## src/rtl/uart_tx_arbiter_if.sv

```systemverilog
`default_nettype none
// ============================================================================
// Module   : uart_tx_arbiter_if
// Brief    : Requester and transmitter signal bundle for uart_tx_arbiter.
//            The master modport is the arbiter side, slave is the environment.
// Revision : 1.0 - initial release
// ============================================================================
interface uart_tx_arbiter_if #(
    parameter int NUM_REQ = 4
);
    logic [NUM_REQ-1:0]   REQ_VALID;
    logic [8*NUM_REQ-1:0] REQ_BYTE;
    logic [NUM_REQ-1:0]   REQ_LAST;
    logic [NUM_REQ-1:0]   REQ_READY;
    logic                 TX_DV;
    logic [7:0]           TX_BYTE;
    logic                 TX_DONE;
    logic [NUM_REQ-1:0]   GRANT;
    logic                 BUSY;
    logic                 ERR;

    modport master (
        input  REQ_VALID, REQ_BYTE, REQ_LAST, TX_DONE,
        output REQ_READY, TX_DV, TX_BYTE, GRANT, BUSY, ERR
    );

    modport slave (
        output REQ_VALID, REQ_BYTE, REQ_LAST, TX_DONE,
        input  REQ_READY, TX_DV, TX_BYTE, GRANT, BUSY, ERR
    );
endinterface
`default_nettype wire

```

## src/rtl/uart_tx_arbiter.sv

```systemverilog
`default_nettype none
// ============================================================================
// Module   : uart_tx_arbiter
// Brief    : Round-robin arbiter sharing one UART byte transmitter among
//            NUM_REQ sources, with start-timeout detection.
//            Optional packet lock: define UART_ARB_PKT_LOCK_EN.
// Revision : 1.0 - initial release
// ============================================================================
module uart_tx_arbiter #(
    parameter int NUM_REQ       = 4,
    parameter int START_TIMEOUT = 4
) (
    input  wire logic         CLK,
    input  wire logic         RST,
    uart_tx_arbiter_if.master bus
);
    localparam int               c_IDX_W    = $clog2(NUM_REQ);
    localparam logic [3:0]       c_CNT_LAST = 4'(START_TIMEOUT - 1);
    localparam logic [c_IDX_W:0] c_NUM_REQ  = (c_IDX_W + 1)'(NUM_REQ);

    typedef enum logic [1:0] {
        ST_ARB       = 2'd0,
        ST_ISSUE     = 2'd1,
        ST_WAIT_LOW  = 2'd2,
        ST_WAIT_HIGH = 2'd3
    } state_t;

    state_t               r_state;
    logic [c_IDX_W-1:0]   r_last;
    logic [3:0]           r_cnt;
    logic                 r_tx_dv;
    logic [7:0]           r_tx_byte;
    logic [NUM_REQ-1:0]   r_grant;

    logic [NUM_REQ-1:0]   w_elig;
    logic [NUM_REQ-1:0]   w_last_onehot;
    logic [NUM_REQ-1:0]   w_win_onehot;
    logic [c_IDX_W-1:0]   w_win;
    logic [c_IDX_W:0]     w_sum;
    logic                 w_found;
    logic                 w_accept;
    logic                 w_err;

    assign w_last_onehot = {{(NUM_REQ-1){1'b0}}, 1'b1} << r_last;

`ifdef UART_ARB_PKT_LOCK_EN
    logic r_lock;
    // While a packet is open only its owner (always r_last) may be granted.
    assign w_elig = r_lock ? (bus.REQ_VALID & w_last_onehot) : bus.REQ_VALID;
`else
    logic w_unused_last;
    assign w_unused_last = ^bus.REQ_LAST;
    assign w_elig        = bus.REQ_VALID;
`endif

    // Scan upward from last+1; the previous owner is visited last.
    always_comb begin
        w_found = 1'b0;
        w_win   = '0;
        w_sum   = '0;
        for (int k = 1; k <= NUM_REQ; k++) begin
            w_sum = {1'b0, r_last} + (c_IDX_W + 1)'(k);
            if (w_sum >= c_NUM_REQ) begin
                w_sum = w_sum - c_NUM_REQ;
            end
            if (!w_found && w_elig[w_sum[c_IDX_W-1:0]]) begin
                w_found = 1'b1;
                w_win   = w_sum[c_IDX_W-1:0];
            end
        end
    end

    assign w_win_onehot = {{(NUM_REQ-1){1'b0}}, 1'b1} << w_win;
    assign w_accept     = (r_state == ST_ARB) && bus.TX_DONE && w_found;
    // Timeout fires in the cycle the count would reach START_TIMEOUT.
    assign w_err        = (r_state == ST_WAIT_LOW) && bus.TX_DONE && (r_cnt == c_CNT_LAST);

    always_ff @(posedge CLK) begin
        if (RST) begin
            r_state   <= ST_ARB;
            r_last    <= c_IDX_W'(NUM_REQ - 1);
            r_cnt     <= '0;
            r_tx_dv   <= 1'b0;
            r_tx_byte <= 8'h00;
            r_grant   <= '0;
`ifdef UART_ARB_PKT_LOCK_EN
            r_lock    <= 1'b0;
`endif
        end else begin
            r_tx_dv <= 1'b0;
            case (r_state)
                ST_ARB: begin
                    if (w_accept) begin
                        r_tx_byte <= bus.REQ_BYTE[8*w_win +: 8];
                        r_last    <= w_win;
                        r_grant   <= w_win_onehot;
                        r_tx_dv   <= 1'b1;
                        r_state   <= ST_ISSUE;
`ifdef UART_ARB_PKT_LOCK_EN
                        r_lock    <= ~bus.REQ_LAST[w_win];
`endif
                    end
                end
                ST_ISSUE: begin
                    r_cnt   <= '0;
                    r_state <= ST_WAIT_LOW;
                end
                ST_WAIT_LOW: begin
                    if (!bus.TX_DONE) begin
                        r_state <= ST_WAIT_HIGH;
                    end else if (w_err) begin
                        r_state <= ST_ARB;
                        r_grant <= '0;
`ifdef UART_ARB_PKT_LOCK_EN
                        r_lock  <= 1'b0;
`endif
                    end else begin
                        r_cnt <= r_cnt + 4'd1;
                    end
                end
                ST_WAIT_HIGH: begin
                    if (bus.TX_DONE) begin
                        r_state <= ST_ARB;
                        r_grant <= '0;
                    end
                end
                default: r_state <= ST_ARB;
            endcase
        end
    end

    assign bus.REQ_READY = w_accept ? w_win_onehot : '0;
    assign bus.TX_DV     = r_tx_dv;
    assign bus.TX_BYTE   = r_tx_byte;
    assign bus.GRANT     = r_grant;
    assign bus.BUSY      = (r_state != ST_ARB);
    assign bus.ERR       = w_err;

endmodule
`default_nettype wire
```

## src/flat_wrapper.sv

```systemverilog
// flat-port wrapper written by rule: the top's interface ports become plain ports
module uart_tx_arbiter_flat 
#(
    parameter int NUM_REQ       = 4,
    parameter int START_TIMEOUT = 4
)
  (CLK, RST, bus_REQ_VALID, bus_REQ_BYTE, bus_REQ_LAST, bus_TX_DONE, bus_REQ_READY, bus_TX_DV, bus_TX_BYTE, bus_GRANT, bus_BUSY, bus_ERR);
  uart_tx_arbiter_if #(.NUM_REQ(NUM_REQ)) bus_i ();
  input  wire logic CLK;
  input  wire logic RST;
  input wire logic [$bits(bus_i.REQ_VALID)-1:0] bus_REQ_VALID;
  input wire logic [$bits(bus_i.REQ_BYTE)-1:0] bus_REQ_BYTE;
  input wire logic [$bits(bus_i.REQ_LAST)-1:0] bus_REQ_LAST;
  input wire logic [$bits(bus_i.TX_DONE)-1:0] bus_TX_DONE;
  output wire logic [$bits(bus_i.REQ_READY)-1:0] bus_REQ_READY;
  output wire logic [$bits(bus_i.TX_DV)-1:0] bus_TX_DV;
  output wire logic [$bits(bus_i.TX_BYTE)-1:0] bus_TX_BYTE;
  output wire logic [$bits(bus_i.GRANT)-1:0] bus_GRANT;
  output wire logic [$bits(bus_i.BUSY)-1:0] bus_BUSY;
  output wire logic [$bits(bus_i.ERR)-1:0] bus_ERR;
  assign bus_i.REQ_VALID = bus_REQ_VALID;
  assign bus_i.REQ_BYTE = bus_REQ_BYTE;
  assign bus_i.REQ_LAST = bus_REQ_LAST;
  assign bus_i.TX_DONE = bus_TX_DONE;
  assign bus_REQ_READY = bus_i.REQ_READY;
  assign bus_TX_DV = bus_i.TX_DV;
  assign bus_TX_BYTE = bus_i.TX_BYTE;
  assign bus_GRANT = bus_i.GRANT;
  assign bus_BUSY = bus_i.BUSY;
  assign bus_ERR = bus_i.ERR;
  uart_tx_arbiter #(.NUM_REQ(NUM_REQ), .START_TIMEOUT(START_TIMEOUT)) u_core (.CLK(CLK), .RST(RST), .bus(bus_i));
endmodule
```

## config.mk

```make
export PLATFORM = ihp-sg13g2
export DESIGN_NAME = uart_tx_arbiter_flat
export DESIGN_NICKNAME = d
export VERILOG_FILES = /design/src/rtl/uart_tx_arbiter_if.sv /design/src/rtl/uart_tx_arbiter.sv /design/src/flat_wrapper.sv
export SDC_FILE = /design/constraint.sdc
export NUM_CORES = 1
export LEC_CHECK = 0
export BUFFER_PORTS_ARGS = -buffer_cell sg13g2_buf_1
export CAP_MARGIN = 40
export CELL_PAD_IN_SITES_DETAIL_PLACEMENT = 0
export CELL_PAD_IN_SITES_GLOBAL_PLACEMENT = 1
export CORE_MARGIN = 20
export CORE_UTILIZATION = 38
export DETAILED_ROUTE_END_ITERATION = 10
export PLACE_DENSITY_LB_ADDON = 0.1
export SETUP_SLACK_MARGIN = 0.2
export SKIP_CTS_REPAIR_TIMING = 1
export SYNTH_ARGS = -nofsm -noshare
export SYNTH_HDL_FRONTEND = slang
export SYNTH_SLANG_ARGS = --single-unit
```

## constraint.sdc

```tcl
create_clock -name CLK -period 1.4 [get_ports CLK]
set_input_delay 0.14 -clock CLK [delete_from_list [all_inputs] [get_ports CLK]]
set_output_delay 0.14 -clock CLK [all_outputs]
set_load 0.005 [all_outputs]
```

## ihp-sg13g2_excerpts/config.mk

```make
# Some lines of ihp-sg13g2/config.mk
# The design's config.mk overrides what is set with ?=.
export DONT_USE_CELLS += \
sg13g2_lgcp_1 \
sg13g2_sighold \
sg13g2_slgcp_1 \
sg13g2_dfrbp_2
export IO_PLACER_V ?= Metal2
export IO_PLACER_H ?= Metal3
export CORE_MARGIN ?= 17.5
export PLACE_DENSITY ?= 0.65
export MIN_ROUTING_LAYER    ?= Metal2
export MAX_ROUTING_LAYER    ?= Metal5
```

## ihp-sg13g2_excerpts/tech.lef

```lef
# Some lines of ihp-sg13g2/lef/sg13g2_tech.lef
LAYER Metal1
  TYPE ROUTING ;
  DIRECTION HORIZONTAL ;
  PITCH 0.42 ;
  WIDTH 0.16 ;
END Metal1
LAYER Metal2
  TYPE ROUTING ;
  DIRECTION VERTICAL ;
  PITCH 0.48 ;
  WIDTH 0.20 ;
END Metal2
LAYER Metal3
  TYPE ROUTING ;
  DIRECTION HORIZONTAL ;
  PITCH 0.42 ;
  WIDTH 0.20 ;
END Metal3
LAYER Metal4
  TYPE ROUTING ;
  DIRECTION VERTICAL ;
  PITCH 0.48 ;
  WIDTH 0.20 ;
END Metal4
LAYER Metal5
  TYPE ROUTING ;
  DIRECTION HORIZONTAL ;
  PITCH 0.42 ;
  WIDTH 0.20 ;
END Metal5
# Some lines of ihp-sg13g2/lef/sg13g2_stdcell.lef
SITE CoreSite
  CLASS CORE ;
  SIZE 0.48 BY 3.78 ;
END CoreSite
```

## ihp-sg13g2_excerpts/setRC.tcl

```tcl
# Some lines of ihp-sg13g2/setRC.tcl
# Resistance in kohm and capacitance in pF, per um of wire. Final timing uses extracted values instead.
set_layer_rc -layer Metal2 -resistance 2.53519E-03 -capacitance 1.69121E-04
set_layer_rc -layer Metal3 -resistance 1.54329E-03 -capacitance 1.82832E-04
set_layer_rc -layer Metal4 -resistance 6.31424E-04 -capacitance 1.66454E-04
set_layer_rc -layer Metal5 -resistance 6.84051E-04 -capacitance 8.57431E-05
set_wire_rc -signal -resistance 2.07259E-03 -capacitance 1.73072E-04
set_wire_rc -clock -resistance 2.48603E-03 -capacitance 1.44812E-04
```

## ihp-sg13g2_excerpts/cells.lib

```liberty
/* An excerpt, not the whole library; the values are those that the flow read. Cells: for some kinds
   of gate, the type with the most total area after synthesis of the first run. It also covers part
   of the worst setup path after layout of the first run. Some of that path's arcs have their delay
   table, with only the index points near the path's slews and loads. Of an arc's conditions, only
   those that set its delay on the path are kept. Everything else is left out. */
/* ihp-sg13g2/lib/sg13g2_stdcell_typ_1p20V_25C.lib */
library (sg13g2_stdcell_typ_1p20V_25C) {
  delay_model : table_lookup;
  capacitive_load_unit (1,pf);
  leakage_power_unit : "1pW";
  time_unit : "1ns";
  voltage_unit : "1V";
  input_threshold_pct_fall : 50;
  input_threshold_pct_rise : 50;
  nom_temperature : 25;
  nom_voltage : 1.2;
  output_threshold_pct_fall : 50;
  output_threshold_pct_rise : 50;
  slew_lower_threshold_pct_fall : 20;
  slew_lower_threshold_pct_rise : 20;
  slew_upper_threshold_pct_fall : 80;
  slew_upper_threshold_pct_rise : 80;
  operating_conditions (sg13g2_stdcell_typ_1p20V_25C) {
    process : 1;
    temperature : 25;
    voltage : 1.2;
  }
  lu_table_template (TIMING_DELAY_7x7ds1) {
    variable_1 : input_net_transition;
    variable_2 : total_output_net_capacitance;
  }
  cell (sg13g2_a21o_1) {
    area : 12.7008;
    pin (X) {
      direction : "output";
      function : "((A1*A2)+B1)";
      timing () {
        related_pin : "A1";
        timing_sense : positive_unate;
        timing_type : combinational;
        when : "!B1";
        cell_rise (TIMING_DELAY_7x7ds1) {
          index_1 ("0.0186, 0.0966, 0.174");
          index_2 ("0.001, 0.0234, 0.039");
          values ( \
            "0.0807687, 0.15146, 0.195473", \
            "0.116643, 0.187459, 0.231451", \
            "0.142067, 0.214006, 0.258032" \
          );
        }
      }
    }
    pin (A1) {
      direction : "input";
      capacitance : 0.00271758;
    }
    pin (A2) {
      direction : "input";
      capacitance : 0.00280734;
    }
    pin (B1) {
      direction : "input";
      capacitance : 0.00263163;
    }
  }
  cell (sg13g2_buf_2) {
    area : 9.072;
    pin (X) {
      direction : "output";
      function : "A";
      timing () {
        related_pin : "A";
        timing_sense : positive_unate;
        timing_type : combinational;
        cell_rise (TIMING_DELAY_7x7ds1) {
          index_1 ("0.0186, 0.0966");
          index_2 ("0.001, 0.0468");
          values ( \
            "0.0560683, 0.126202", \
            "0.0935084, 0.164723" \
          );
        }
        cell_fall (TIMING_DELAY_7x7ds1) {
          index_1 ("0.0186, 0.0966, 0.174");
          index_2 ("0.001, 0.0468, 0.078");
          values ( \
            "0.0610477, 0.122568, 0.157706", \
            "0.0973287, 0.160149, 0.195372", \
            "0.121182, 0.185907, 0.221283" \
          );
        }
      }
    }
    pin (A) {
      direction : "input";
      capacitance : 0.00261926;
    }
  }
  cell (sg13g2_dfrbpq_1) {
    area : 48.9888;
    cell_leakage_power : 510.516;
    pin (Q) {
      direction : "output";
      function : "IQ";
    }
    pin (CLK) {
      direction : "input";
      capacitance : 0.00276968;
    }
    pin (D) {
      direction : "input";
      capacitance : 0.00141962;
    }
    pin (RESET_B) {
      direction : "input";
      capacitance : 0.00508666;
    }
    ff (IQ,IQN) {
      clear : "RESET_B'";
      clocked_on : "CLK";
      next_state : "D";
    }
  }
  cell (sg13g2_dfrbpq_2) {
    area : 50.8032;
    pin (Q) {
      direction : "output";
      function : "IQ";
      timing () {
        related_pin : "CLK";
        timing_sense : non_unate;
        timing_type : rising_edge;
        cell_rise (TIMING_DELAY_7x7ds1) {
          index_1 ("0.0186, 0.0966, 0.174");
          index_2 ("0.001, 0.0468, 0.078");
          values ( \
            "0.167479, 0.239245, 0.282804", \
            "0.205028, 0.276785, 0.320311", \
            "0.230715, 0.302456, 0.345941" \
          );
        }
      }
    }
    pin (CLK) {
      direction : "input";
      capacitance : 0.00277906;
    }
    pin (D) {
      direction : "input";
      capacitance : 0.00142328;
    }
    pin (RESET_B) {
      direction : "input";
      capacitance : 0.00513072;
    }
    ff (IQ,IQN) {
      clear : "RESET_B'";
      clocked_on : "CLK";
      next_state : "D";
    }
  }
  cell (sg13g2_inv_1) {
    area : 5.4432;
    cell_leakage_power : 63.0032;
    pin (Y) {
      direction : "output";
      function : "!(A)";
      timing () {
        related_pin : "A";
        timing_sense : negative_unate;
        timing_type : combinational;
        cell_rise (TIMING_DELAY_7x7ds1) {
          index_1 ("0.0186, 0.0966");
          index_2 ("0.001, 0.0234");
          values ( \
            "0.0205647, 0.0848969", \
            "0.0398334, 0.127379" \
          );
        }
      }
    }
    pin (A) {
      direction : "input";
      capacitance : 0.00286745;
    }
  }
  cell (sg13g2_mux4_1) {
    area : 38.1024;
    cell_leakage_power : 464.975;
    pin (X) {
      direction : "output";
      function : "(A0*(!S0*!S1))+(A1*(S0*!S1))+(A2*(!S0*S1))+(A3*(S0*S1))";
    }
    pin (A0) {
      direction : "input";
      capacitance : 0.0027824;
    }
    pin (A1) {
      direction : "input";
      capacitance : 0.00275974;
    }
    pin (A2) {
      direction : "input";
      capacitance : 0.00278105;
    }
    pin (A3) {
      direction : "input";
      capacitance : 0.00284281;
    }
    pin (S0) {
      direction : "input";
      capacitance : 0.00824878;
    }
    pin (S1) {
      direction : "input";
      capacitance : 0.00501805;
    }
  }
  cell (sg13g2_nand2b_1) {
    area : 9.072;
    pin (Y) {
      direction : "output";
      function : "!(!A_N*B)";
      timing () {
        related_pin : "A_N";
        timing_sense : positive_unate;
        timing_type : combinational;
        cell_rise (TIMING_DELAY_7x7ds1) {
          index_1 ("0.0186, 0.0966");
          index_2 ("0.001, 0.0234");
          values ( \
            "0.0520899, 0.117563", \
            "0.0854411, 0.151485" \
          );
        }
      }
    }
    pin (A_N) {
      direction : "input";
      capacitance : 0.00224218;
    }
    pin (B) {
      direction : "input";
      capacitance : 0.00302537;
    }
  }
  cell (sg13g2_nand3b_1) {
    area : 12.7008;
    pin (Y) {
      direction : "output";
      function : "!(!A_N*B*C)";
      timing () {
        related_pin : "A_N";
        timing_sense : positive_unate;
        timing_type : combinational;
        cell_fall (TIMING_DELAY_7x7ds1) {
          index_1 ("0.0186, 0.0966");
          index_2 ("0.001, 0.0234");
          values ( \
            "0.0761481, 0.214057", \
            "0.107709, 0.245637" \
          );
        }
      }
    }
    pin (A_N) {
      direction : "input";
      capacitance : 0.00222256;
    }
    pin (B) {
      direction : "input";
      capacitance : 0.00297309;
    }
    pin (C) {
      direction : "input";
      capacitance : 0.00298984;
    }
  }
  cell (sg13g2_o21ai_1) {
    area : 9.072;
    cell_leakage_power : 126.64;
    pin (Y) {
      direction : "output";
      function : "!((A1+A2)*B1)";
    }
    pin (A1) {
      direction : "input";
      capacitance : 0.00337155;
    }
    pin (A2) {
      direction : "input";
      capacitance : 0.0033406;
    }
    pin (B1) {
      direction : "input";
      capacitance : 0.00320963;
    }
  }
}
```

# Yosys cells after proc, flatten, opt, wreduce, memory -nomap -nowiden
# Index checks and enable logic that the tools add are counted.
# Widths: inputs -> output; s select.
[classes] add_sub_neg=9 magnitude_cmp=8 eq_ne=10 shift=2 muxes=35 bitwise_logic=1 reduce_logical=19
[op_table] cell="$shiftx 32x6->8" n=1
[op_table] cell="$mux 4" n=7
[op_table] cell="$mux 2" n=12
[op_table] cell="$ge 3x3->1 const B" n=4
[op_table] cell="$lt 2x3->1 const B" n=4
[op_table] cell="$pmux 4 s3" n=1
[op_table] cell="$mux 1" n=9
[op_table] cell="$bmux 1 s2" n=4
[op_table] cell="$ne 2x2->1 const B" n=4
[op_table] cell="$pmux 2 s4" n=1
[op_table] cell="$pmux 4 s2" n=1
[op_table] cell="$sub 2x1->2 const B" n=4
[op_table] cell="$logic_and 1x1->1" n=7
[op_table] cell="$add 2x2->3 const B" n=2
[op_table] cell="$reduce_and 3->1" n=2
[op_table] cell="$reduce_and 5->1" n=1
[op_table] cell="$add 4x1->4 const B" n=1
[op_table] cell="$eq 2x2->1 const B" n=2
[op_table] cell="$eq 4x2->1 const B" n=1
[op_table] cell="$reduce_bool 2->1" n=2
[op_table] cell="$shl 1x2->4 const A" n=1
[op_table] cell="$add 2x1->3 const B" n=1
[op_table] cell="$add 2x3->3 const B" n=1
[op_table] cell="$logic_not 1->1" n=3
[op_table] cell="other kinds (8)" n=8
[totals] reg_bits=21 input_bits=43 out_inout_bits=19 wordCells=90

# Logic depth before layout (Yosys ltp)
# Gate-level depths: netlist of the first run.
[logic_depth] word_depth=18 depth_mapped=7

# Worst setup path after synthesis of the first run
# Ideal clock, no wire load.
[synth_path] path_kind="reg-to-reg" start="register u_core.r_last[0]" end="register u_core.r_tx_byte[4], in the netlist u_core.bus.TX_BYTE[4]" setup_ns=0.122 arrival_ns=0.901 t_required_ns=1.278 slack_ns=0.376 stages_incl_launch_ff=8 n_path_buf=2 period_less_slack_ns=1.024 path_cell_list="dfrbpq_1 -> nand2b_1 -> a21o_1 -> nand3_1 -> buf_4 -> buf_16 -> mux4_1 -> a21oi_2"
[synth_between] elab_chain_cells=17 word_cells_on_any_way=41
[synth_lines] element="start, declared" line_no="uart_tx_arbiter.sv:29" text="logic [c_IDX_W-1:0] r_last;"
[synth_lines] element="start signal, assigned" line_no="uart_tx_arbiter.sv:81" text="r_last <= c_IDX_W'(NUM_REQ - 1);"
[synth_lines] element="start signal, assigned" line_no="uart_tx_arbiter.sv:95" text="r_last <= w_win;"
[synth_lines] element="parallel branches: the longest is 17 deep, another holds $add 2x1->3"
[synth_lines] element="end signal, assigned" line_no="uart_tx_arbiter.sv:94" text="r_tx_byte <= bus.REQ_BYTE[8*w_win +: 8];"
[synth_lines] element="end, declared" line_no="uart_tx_arbiter.sv:32" text="logic [7:0] r_tx_byte;"
# Several ways; the timed one is not identified. The select of a mux whose other input is x is not followed.
# A chain may end at the register's enable or synchronous reset.

# Final worst setup path of the first run
[layout_path] start="register u_core.r_last[0]" end="output bus_REQ_READY[2]"
[layout_between] elab_chain_cells=17 word_cells_on_any_way=41
[layout_lines] element="$add 2x1->3" line_no="uart_tx_arbiter.sv:62" text="w_sum = {1'b0, r_last} + (c_IDX_W + 1)'(k);"
[layout_lines] element="$ge 3x3->1 or $sub 2x1->2 (tied branches)" line_no="uart_tx_arbiter.sv:63, uart_tx_arbiter.sv:64"
[layout_lines] element="$mux 2" line_no="uart_tx_arbiter.sv:63" text="if (w_sum >= c_NUM_REQ) begin"
[layout_lines] element="$bmux 1 s2" line_no="uart_tx_arbiter.sv:66" text="if (!w_found && w_elig[w_sum[c_IDX_W-1:0]]) begin"
[layout_lines] element="$mux 1 (not written as such)" line_no="uart_tx_arbiter.sv:66"
[layout_lines] element="$mux 1" line_no="uart_tx_arbiter.sv:66"
[layout_lines] element="$logic_not 1->1" line_no="uart_tx_arbiter.sv:66"
[layout_lines] element="$logic_and 1x1->1" line_no="uart_tx_arbiter.sv:66"
[layout_lines] element="$mux 1" line_no="uart_tx_arbiter.sv:66"
[layout_lines] element="$logic_not 1->1" line_no="uart_tx_arbiter.sv:66"
[layout_lines] element="$logic_and 1x1->1" line_no="uart_tx_arbiter.sv:66"
[layout_lines] element="$mux 1" line_no="uart_tx_arbiter.sv:66"
[layout_lines] element="$logic_not 1->1" line_no="uart_tx_arbiter.sv:66"
[layout_lines] element="$logic_and 1x1->1" line_no="uart_tx_arbiter.sv:66"
[layout_lines] element="$mux 2 or $mux 1 (tied branches)" line_no="uart_tx_arbiter.sv:66"
[layout_lines] element="$shl 1x2->4 or $logic_and 1x1->1 (tied branches)" line_no="uart_tx_arbiter.sv:73, uart_tx_arbiter.sv:74"
[layout_lines] element="$mux 4 *" line_no="uart_tx_arbiter.sv:132" text="assign bus.REQ_READY = w_accept ? w_win_onehot : '0;"
[layout_lines] element="end, declared" line_no="flat_wrapper.sv:15" text="output wire logic [$bits(bus_i.REQ_READY)-1:0] bus_REQ_READY;"
# Mark *: on every way between the ends. The rest lies on a longest branch, timed or not. The select of a mux whose other input is x is not followed.

# Cells and area after synthesis of the first run, for the excerpt's cell types
[synth_cells_by_type] lib_cell="dfrbpq_1" n=21 area_um2=1028.8
[synth_cells_by_type] lib_cell="mux4_1" n=8 area_um2=304.8
[synth_cells_by_type] lib_cell="inv_1" n=32 area_um2=174.2
[synth_cells_by_type] lib_cell="o21ai_1" n=19 area_um2=172.4
[synth_cells_by_type] lib_cell="nand2b_1" n=5 area_um2=45.4
[synth_cells_by_type] lib_cell="a21o_1" n=3 area_um2=38.1
[synth_cells_by_type] lib_cell="nand3b_1" n=2 area_um2=25.4
[synth_cells_by_type] lib_cell="types not in the excerpt (24)" n=62 area_um2=662.3
[synth_cells_by_type] lib_cell="all cells" n=152 area_um2=2451.3

# Cell delays on the worst setup path of the routed design of the first run
# With extracted wires. A load is pins plus wire; the timer also models wire resistance, so a delay can differ from the table's value at that load.
[layout_path_start] path_kind="reg-to-output" launch_clk_at_ns=0.1905
[layout_arcs] lib_cell="dfrbpq_2" pins="CLK->Q" edges="rise->rise" wire_delay_in_ns=0.0000 input_slew_ns=0.0447 fanout=3 load_cap_pF=0.0156 arc_delay_ns=0.2028
[layout_arcs] lib_cell="nand2b_1" pins="A_N->Y" edges="rise->rise" wire_delay_in_ns=0.0003 input_slew_ns=0.0448 fanout=2 load_cap_pF=0.0094 arc_delay_ns=0.0877
[layout_arcs] lib_cell="a21o_1" pins="A1->X" edges="rise->rise" wire_delay_in_ns=0.0001 input_slew_ns=0.0600 fanout=1 load_cap_pF=0.0041 arc_delay_ns=0.1096
[layout_arcs] lib_cell="nand3_1" pins="C->Y" edges="rise->fall" wire_delay_in_ns=0.0000 input_slew_ns=0.0326 fanout=3 load_cap_pF=0.0090 arc_delay_ns=0.1102
[layout_arcs] lib_cell="buf_2" pins="A->X" edges="fall->fall" wire_delay_in_ns=0.0001 input_slew_ns=0.1012 fanout=4 load_cap_pF=0.0174 arc_delay_ns=0.1211
[layout_arcs] lib_cell="nand3b_1" pins="A_N->Y" edges="fall->fall" wire_delay_in_ns=0.0002 input_slew_ns=0.0404 fanout=2 load_cap_pF=0.0082 arc_delay_ns=0.1292
[layout_arcs] lib_cell="inv_1" pins="A->Y" edges="fall->rise" wire_delay_in_ns=0.0001 input_slew_ns=0.0956 fanout=1 load_cap_pF=0.0035 arc_delay_ns=0.0492
[layout_arcs] lib_cell="buf_2" pins="A->X" edges="rise->rise" wire_delay_in_ns=0.0000 input_slew_ns=0.0373 fanout=1 load_cap_pF=0.0083 arc_delay_ns=0.0763
[layout_path_end] arrival_ns=1.0776 t_required_ns=1.2600 slack_ns=0.1824

==> flow_metrics.py, run 1 <==
metrics = {
    "outcome": {
        "status": "finished clean",
    },
    "logic_synthesis": {
        "synth_cells": 152,
        "netlist_area_um2": 2450,
        "synth_compound_area_frac": 0.158,
        "synth_cell_types": 31,
        "ys.flop_type": "dfrbpq_1",
        "synth-xor-area-share": 0.0118,
        "syn_avg_cell_area_um2": 16.1,
        "synth-seq-cells": 21,
        "synth_mux_area_frac": 0.132,
        "synth_comb_area_leader": "simple AND/OR/NAND/NOR gates",
        "seq_area_frac_synth": 0.420,
        "synth-simple-area-share": 0.159,
        "synth_warnings": 1,
    },
    "sta": {
        "finClkSkew_ps": 3.11,
        "maxSlewViolCount": 0,
        "fmax_mhz": 821,
        "finalSetupViolations": 0,
        "drv_fanout": 0,
        "hold_viol_final": 0,
        "min_period_over_period": 0.870,
        "rsz0062_at_grt": "yes",
        "min_period_ps": 1220,
        "slew_headroom": 0.924,
        "setup_ws_ps": 182,
        "final.setup.tns_ps": 0,
        "worstMarginPinSlew_ps": 190,
    },
    "finish": {
        "syn_to_final_growth_pct": 28.9,
        "nFillCells": 371,
        "antennaDiodeCount": 0,
        "drive_gt1_frac": 0.0880,
        "final_common_cell": "buf_1",
        "multiInputGateArea_um2": 1140,
        "seq_area_um2": 1030,
        "final_cell_mix": "buf_1 (70), inv_1 (35), tiehi (21)",
        "finalNetCount": 292,
    },
    "floorplanning": {
        "row_count": 20,
        "initial_core_util": 0.407,
        "die_area_um2": 14500,
        "fp.coreArea_um2": 6020,
        "dieHeight_um": 120,
        "nWellTaps": 0,
        "io_pins": 62,
        "die_w_um": 120,
    },
    "cts": {
        "path_clk_slew_ps": 40,
        "htree_levels": 2,
        "clock_latency_ps": 190,
        "cts_sinks": 21,
        "cts_buffers": 5,
        "cts_buffer_depth": 2,
        "root_buffer": "buf_4",
        "cts_tree": "built",
    },
    "job": {
        "drv_cap": 0,
    },
    "worst_setup_path": {
        "path_class": "reg2out",
        "startpoint": "u_core.r_last[0]$_SDFFE_PP1P_",
        "r2r_start": "u_core.r_last[0]$_SDFFE_PP1P_",
        "worst_ep_arrival_time_ps": 1080,
        "r2r_cells": 7,
        "worstPathRequired_ps": 1260,
        "cp-start-kind": "flop",
        "path_max_fanout": 4,
        "critPathCaptureType": "output pin",
    },
    "hold_path": {
        "holdPathStages": 3,
        "hp-class": "in2reg",
        "min_from": "RST",
    },
    "drt": {
        "detail_route.wl_per_cell_um": 21.5,
        "dr.first_iter.drc_count": 99,
        "viasPerCell": 4.86,
        "drtAntennaViolNets": 0,
        "routed-wl-metal4_um": 63,
        "vias": 1216,
        "drc_errors": 0,
        "metal2_length_um": 3040,
        "wl_metal3_um": 2260,
        "routed_wirelength_um": 5360,
        "drtPass1Iterations": 4,
    },
    "global_routing": {
        "grt_pass1_wl_um": 8140,
        "groute.usage.overall": 0.0524,
        "first_global_vias": 1292,
        "grt_antenna_before_repair": 0,
        "grt_overflow": 0,
        "grt_max_degree": 9,
    },
    "placed_design": {
        "place_congestion": 0.543,
        "place_ws_ps": 124,
        "numPortBuffers": 57,
        "dp_hpwl_um": 4520,
    },
    "power": {
        "p_leak_nw": 189,
        "vdd_drop_max_mv": 2.07,
        "p_per_area_nw_per_um2": 468,
    },
}
==> worst max-delay path, stage by stage (launching register included) <==
cell and delay, ps:
dfrbpq_2 200, nand2b_1 90, a21o_1 110, nand3_1 110
buf_2 120, nand3b_1 130, inv_1 50, buf_2 80
==> layer usage <==
metal	track usage	vias up	share of wire
Metal1	-	696	-
Metal4	0.000335	0	0.012
Metal5	0	-	0
Metal2	0.135	508	0.57
Metal3	0.0814	12	0.42
==> flip-flops by register name, summed over array words and instances, names as in the netlist <==
name	cells
u_core.r_last	2
u_core.r_state	2
u_core.r_cnt	4
u_core.bus.TX_BYTE	8
u_core.bus.TX_DV	1
u_core.bus.GRANT	4
==> synthesized netlist by cell type (3+ instances only) <==
cell type,count,area [µm²]
nand2b_1,5,45.4
mux4_1,8,305
nand2_1,9,65.3
a21oi_1,13,118
o21ai_1,19,172
nor2_1,8,58.1
inv_1,32,174
nand3_1,3,27.2
a21oi_2,3,43.5
dfrbpq_1,21,1030
a21o_1,3,38.1
==> cell type report <==
cell class                      count  area share
Clock inverter                      3     0.00517
Tie cell                           21      0.0482
Sequential cell                    21       0.326
Clock buffer                        5      0.0230
Multi-Input combinational cell     92       0.362
Timing Repair Buffer               76       0.180
Inverter                           32      0.0551
==> where the power goes <==
| part | total (mW) | internal [mW] | switching, mW |
|---|---|---|---|
| Sequential | 0.887 | 0.868 | 0.0190 |
| Clock | 0.285 | 0.138 | 0.146 |
| Combinational | 0.307 | 0.164 | 0.143 |
==> logic make-up after synthesis <==
family / Yosys count
compound gates: 39
xor+xnor: 2
buf+inv: 38
flops: 21
mux: 9
other cells: 1
simple gates: 42
==> metrics by stage <==
stage	power (mW)	area, µm²	instances	hold WS [ps]	utilization
2_1_floorplan	1.12	2600	172	286	-
3_3_place_gp	1.18	2970	233	296	0.494
3_5_place_dp	1.19	2970	233	299	0.494
4_1_cts	1.47	3060	241	230	0.508
5_1_grt	1.54	3160	250	253	0.524
6_report	1.48	3160	250	234	0.524
==> path summary, 6_finish.rpt <==
check / endpoint / slack, ps
max: bus_REQ_READY[2] / 180
max reg2reg: u_core.bus.TX_BYTE[4]$_SDFFE_PP0P_ / 270
min reg2reg: u_core.bus.GRANT[2]$_SDFFE_PP0P_ / 310
min: u_core.r_last[0]$_SDFFE_PP1P_ / 230
(Power assumes the default switching activity.)
==> run 2: changes to the inputs <==
- clock period: 1.4 -> 1.15 ns (I/O delays scaled with it)
==> run 2 against run 1 <==
Effect of this change: critical endpoint unchanged; the run now ends with negative setup slack unresolved; largest cell class unchanged; hold slack got worse by 38 ps; setup slack worse by 240 ps; core utilization grew 1.4 points; critical path type unchanged; highest routed layer unchanged; final cell count rose by 1.6%; global-route usage decreased by 0.086 points.
==> flow_metrics.py, run 2 (synthesis gave the netlist of run 1 again) <==
metrics = {
    "outcome": {
        "status": "finished, violations left",
        "violations": "negative setup slack",
    },
    "global_routing": {
        "first_global_vias": 1288,
        "grt_pass1_wl_um": 8010,
        "grt_overflow": 0,
        "grt_max_degree": 9,
        "groute.usage.overall": 0.0516,
        "grt_antenna_before_repair": 0,
    },
    "cts": {
        "cts_tree": "built",
        "htree_levels": 2,
        "clock_latency_ps": 190,
        "cts_buffers": 5,
        "path_clk_slew_ps": 40,
        "cts_buffer_depth": 2,
        "cts_sinks": 21,
        "root_buffer": "buf_4",
    },
    "worst_setup_path": {
        "cp-start-kind": "flop",
        "path_class": "reg2out",
        "crit_path_max_incr_delay_ps": 200,
        "crit_path_frequent_cell": "buf_2",
        "worstPathRequired_ps": 1030,
        "crit_slowest_cell": "dfrbpq_2",
        "r2r_slack_ps": -20,
        "critPathCaptureType": "output pin",
        "worst_ep_arrival_time_ps": 1090,
        "path_max_fanout": 5,
        "crit_chain": "nand2b_1 > a21o_1 > nand3_1 > buf_2 > nand3b_1 > inv_1 > buf_2",
    },
    "finish": {
        "drive_gt1_frac": 0.142,
        "largest_reg_flops": 8,
        "finalNetCount": 296,
        "antennaDiodeCount": 0,
        "syn_to_final_growth_pct": 32.2,
        "final_util": 0.538,
        "final_cell_mix": "buf_1 (70), inv_1 (33), tiehi (21)",
        "stdcell_area_um2": 3240,
        "final_common_cell": "buf_1",
        "nFillCells": 371,
    },
    "floorplanning": {
        "die_area_um2": 14500,
        "initial_core_util": 0.407,
        "die_w_um": 120,
        "io_pins": 62,
        "row_count": 20,
        "nWellTaps": 0,
        "fp.coreArea_um2": 6020,
        "dieHeight_um": 120,
    },
    "sta": {
        "min_period_ps": 1200,
        "rsz0062_at_grt": "yes",
        "slew_headroom": 0.918,
        "worstMarginPinSlew_ps": 205,
        "finClkSkew_ps": 2.69,
        "min_period_over_period": 1.05,
        "hold_viol_final": 0,
        "maxSlewViolCount": 0,
        "finalSetupViolations": 5,
        "drv_fanout": 0,
        "fmax_mhz": 831,
        "setup_ws_ps": -53.9,
    },
    "power": {
        "internal-power_mw": 1.44,
        "comb_power_share": 0.217,
        "pwr-share-seq": 0.599,
        "sw_frac_of_total": 0.201,
        "p_total_mw": 1.81,
        "p_per_area_nw_per_um2": 557,
        "vdd_drop_max_mv": 3.55,
        "p_clk_frac": 0.184,
        "p_leak_nw": 184,
        "p_switching_mw": 0.364,
    },
    "placed_design": {
        "place_ws_ps": 38.1,
        "numPortBuffers": 57,
        "placed_cell_area_um2": 2990,
        "place_congestion": 0.587,
        "dp_hpwl_um": 4290,
    },
    "drt": {
        "drtAntennaViolNets": 0,
        "drc_errors": 0,
        "routed_wirelength_um": 5320,
        "drtPass1Iterations": 4,
        "dr.first_iter.drc_count": 70,
        "viasPerCell": 4.84,
        "vias": 1230,
        "detail_route.wl_per_cell_um": 20.9,
    },
    "hold_path": {
        "hp-class": "in2reg",
    },
    "job": {
        "drv_cap": 0,
    },
}
-- run 2: changes by cell type in the layout (fill, tap and decap cells not counted), sizes merged --
| cell | before | now |
|---|---|---|
| buf | 81 | 85 |
-- run 2: layer usage --
layer,vias to the layer above,wire length (µm),global-route usage
Metal1,708,-,-
Metal2,510,2840,0.129
Metal3,12,2440,0.0831
Metal4,0,40,0
Metal5,-,0,0
-- run 2: path summary, 6_finish.rpt --
kind / depth (start not counted) / from / end
setup / recovery: 7 / u_core.r_last[0]$_SDFFE_PP1P_ / bus_REQ_READY[2]
hold reg to reg: 2 / u_core.bus.GRANT[2]$_SDFFE_PP0P_ / u_core.bus.GRANT[2]$_SDFFE_PP0P_
setup reg to reg: 7 / u_core.r_last[0]$_SDFFE_PP1P_ / u_core.bus.TX_BYTE[5]$_SDFFE_PP0P_
hold / removal: 3 / RST / u_core.r_last[0]$_SDFFE_PP1P_
-- run 2: cell type report --
type | count | area [µm²] | share of cell area
Clock buffer | 5 | 72.6 | 0.0224
Clock inverter | 3 | 16.3 | 0.00504
Inverter | 32 | 178 | 0.0549
Multi-Input combinational cell | 92 | 1160 | 0.357
Sequential cell | 21 | 1040 | 0.320
Tie cell | 21 | 152 | 0.0470
Timing Repair Buffer | 80 | 628 | 0.194
-- run 2: per-stage QoR --
step	hold slack, ps	std cells	setup TNS [ps]
global route	219	254	-554
floorplan	270	172	0
detailed placement	301	234	0
CTS	192	242	-348
finish	196	254	-161
global placement	294	234	0
-- run 2: power by group through the flow --
stage	combinational [mW]	clock [mW]	sequential, mW
final	0.392	0.333	1.08
after global routing	0.432	0.374	1.09
after CTS	0.354	0.350	1.08
after detailed placement	0.353	0	1.09
after global placement	0.347	0	1.09
after floorplan	0.270	0	1.09
-- run 2: critical path: cells and delay by family, from the launching register on --
family | cells | cell delay (ps)
AO/OA/AOI/OAI | 1 | 110
flip-flops | 1 | 200
buffers and inverters | 3 | 250
AND/OR/NAND/NOR | 3 | 330
==> run 3: changes to the inputs <==
- SKIP_LAST_GASP: default -> 1
==> run 3 against run 2 <==
Effect of this change: clock-buffer cell count unchanged; first-iteration DRC count up 2.9%; sequential power about the same; global-route usage unchanged; fmax is 0.48% higher; critical endpoint unchanged; critical path depth unchanged; power decreased by 0.14%; highest routed layer unchanged; sequential cell count is the same; the flow still finishes with violations (negative setup slack).
==> flow_metrics.py, run 3 (synthesis gave the netlist of run 1 again) <==
metrics = {
    "global_routing": {
        "grt_max_degree": 9,
        "first_global_vias": 1288,
        "grt_overflow": 0,
        "groute.usage.overall": 0.0516,
        "grt_antenna_before_repair": 0,
        "grt_pass1_wl_um": 8010,
    },
    "finish": {
        "final_cell_mix": "buf_1 (70), inv_1 (33), tiehi (21)",
        "syn_to_final_growth_pct": 31.9,
        "drive_gt1_frac": 0.134,
        "antennaDiodeCount": 0,
        "largest_reg_flops": 8,
        "final_common_cell": "buf_1",
        "finalNetCount": 296,
    },
    "hold_path": {
        "hp-class": "in2reg",
        "hold_end": "u_core.r_last[0]$_SDFFE_PP1P_",
        "min_from": "RST",
        "holdPathStages": 3,
    },
    "sta": {
        "rsz0062_at_grt": "yes",
        "min_period_ps": 1200,
        "slew_headroom": 0.917,
        "finClkSkew_ps": 2.63,
        "finalSetupViolations": 5,
        "fmax_mhz": 835,
        "holdWs_ps": 195,
        "min_period_over_period": 1.04,
        "worstMarginPinSlew_ps": 209,
        "maxSlewViolCount": 0,
        "setup_ws_ps": -48.1,
        "drv_fanout": 0,
        "hold_viol_final": 0,
    },
    "worst_setup_path": {
        "crit_path_max_incr_delay_ps": 200,
        "critPathBufInv": 3,
        "critPathCaptureType": "output pin",
        "worst_ep_arrival_time_ps": 1080,
        "crit_slowest_cell": "dfrbpq_2",
        "crit_path_frequent_cell": "buf_2",
        "cp_top_family": "simple AND/OR/NAND/NOR gates",
        "worstPathRequired_ps": 1030,
        "crit_chain": "nand2b_1 > a21o_1 > nand3_1 > buf_2 > nand3b_1 > inv_1 > buf_2",
        "rr_endpoint": "u_core.bus.TX_BYTE[5]$_SDFFE_PP0P_",
        "cp-start-kind": "flop",
        "r2r_cells": 7,
        "r2r_start": "u_core.r_last[0]$_SDFFE_PP1P_",
        "r2r_slack_ps": -20,
        "path_class": "reg2out",
        "path_max_fanout": 5,
    },
    "job": {
        "drv_cap": 0,
    },
    "cts": {
        "cts_buffer_depth": 2,
        "root_buffer": "buf_4",
        "cts_sinks": 21,
        "clock_latency_ps": 190,
        "cts_buffers": 5,
        "path_clk_slew_ps": 40,
        "cts_tree": "built",
        "htree_levels": 2,
    },
    "outcome": {
        "status": "finished, violations left",
        "violations": "negative setup slack",
    },
    "floorplanning": {
        "initial_core_util": 0.407,
        "die_area_um2": 14500,
        "nWellTaps": 0,
        "io_pins": 62,
        "dieHeight_um": 120,
        "row_count": 20,
        "fp.coreArea_um2": 6020,
        "die_w_um": 120,
    },
    "drt": {
        "routed-wl-metal4_um": 72,
        "drc_errors": 0,
        "wl_metal3_um": 2420,
        "vias": 1221,
        "routed_wirelength_um": 5290,
        "drtAntennaViolNets": 0,
        "metal2_length_um": 2800,
        "drtPass1Iterations": 4,
        "viasPerCell": 4.81,
        "detail_route.wl_per_cell_um": 20.8,
        "dr.first_iter.drc_count": 72,
    },
    "power": {
        "p_per_area_nw_per_um2": 558,
        "vdd_drop_max_mv": 6.73,
        "p_total_mw": 1.80,
        "p_leak_nw": 185,
    },
    "placed_design": {
        "dp_hpwl_um": 4290,
        "place_congestion": 0.587,
        "numPortBuffers": 57,
    },
}
==> run 3: cell count changes in the layout (fill, tap and decap cells not counted) <==
cell,before,now
a21oi_2,7,6
a21oi_1,9,10
dfrbpq_1,17,18
dfrbpq_2,4,3
==> run 3: routing by layer <==
metal   vias to the layer above  part of all wire  GRT usage
Metal2                      503              0.53      0.129
Metal5                        -                 0          0
Metal4                        0             0.014          0
Metal1                      708                 -          -
Metal3                       10              0.46     0.0831
==> run 3: area by class of cell <==
type                       instances  area (µm²)
clock inverter                     3        16.3
inverter                          32         178
fill                             368        2790
sequential                        21        1030
multi-input combinational         92        1150
tie                               21         152
clock buffer                       5        72.6
timing repair buffer              80         628
==> run 3: tightest hold or removal path, cell delays in order <==
cell and delay (ps):
buf_1 60, inv_1 100, nand3_1 50
==> run 3: how the worst max path moves through the flow <==
stage	startpoint	cells past startpoint	slack, ps	endpoint
final	u_core.r_last[0]$_SDFFE_PP1P_	7	-50	bus_REQ_READY[2]
after global placement	bus_REQ_VALID[3]	8	60	bus_REQ_READY[2]
after global routing	u_core.r_last[0]$_SDFFE_PP1P_	7	-150	bus_REQ_READY[2]
after CTS	u_core.r_last[0]$_SDFFE_PP1P_	7	-150	bus_REQ_READY[2]
after detailed placement	bus_REQ_VALID[3]	8	40	bus_REQ_READY[2]
after floorplan	u_core.r_last[0]$_SDFFE_PP1P_	7	130	u_core.bus.TX_BYTE[4]$_SDFFE_PP0P_
==> run 3: power breakdown <==
part	internal (mW)	switching [mW]
combinational	0.215	0.176
clock	0.168	0.164
sequential	1.06	0.0221
==> run 3: metrics by stage <==
| stage | area [µm²] | setup slack (ps) | util | instances | setup TNS, ps |
|---|---|---|---|---|---|
| 6_report | 3230 | -48.1 | 0.537 | 254 | -141 |
| 3_3_place_gp | 2990 | 64.8 | 0.496 | 234 | 0 |
| 3_5_place_dp | 2990 | 38.1 | 0.496 | 234 | 0 |
| 2_1_floorplan | 2600 | 133 | - | 172 | 0 |
| 4_1_cts | 3080 | -149 | 0.511 | 242 | -348 |
| 5_1_grt | 3230 | -154 | 0.537 | 254 | -554 |
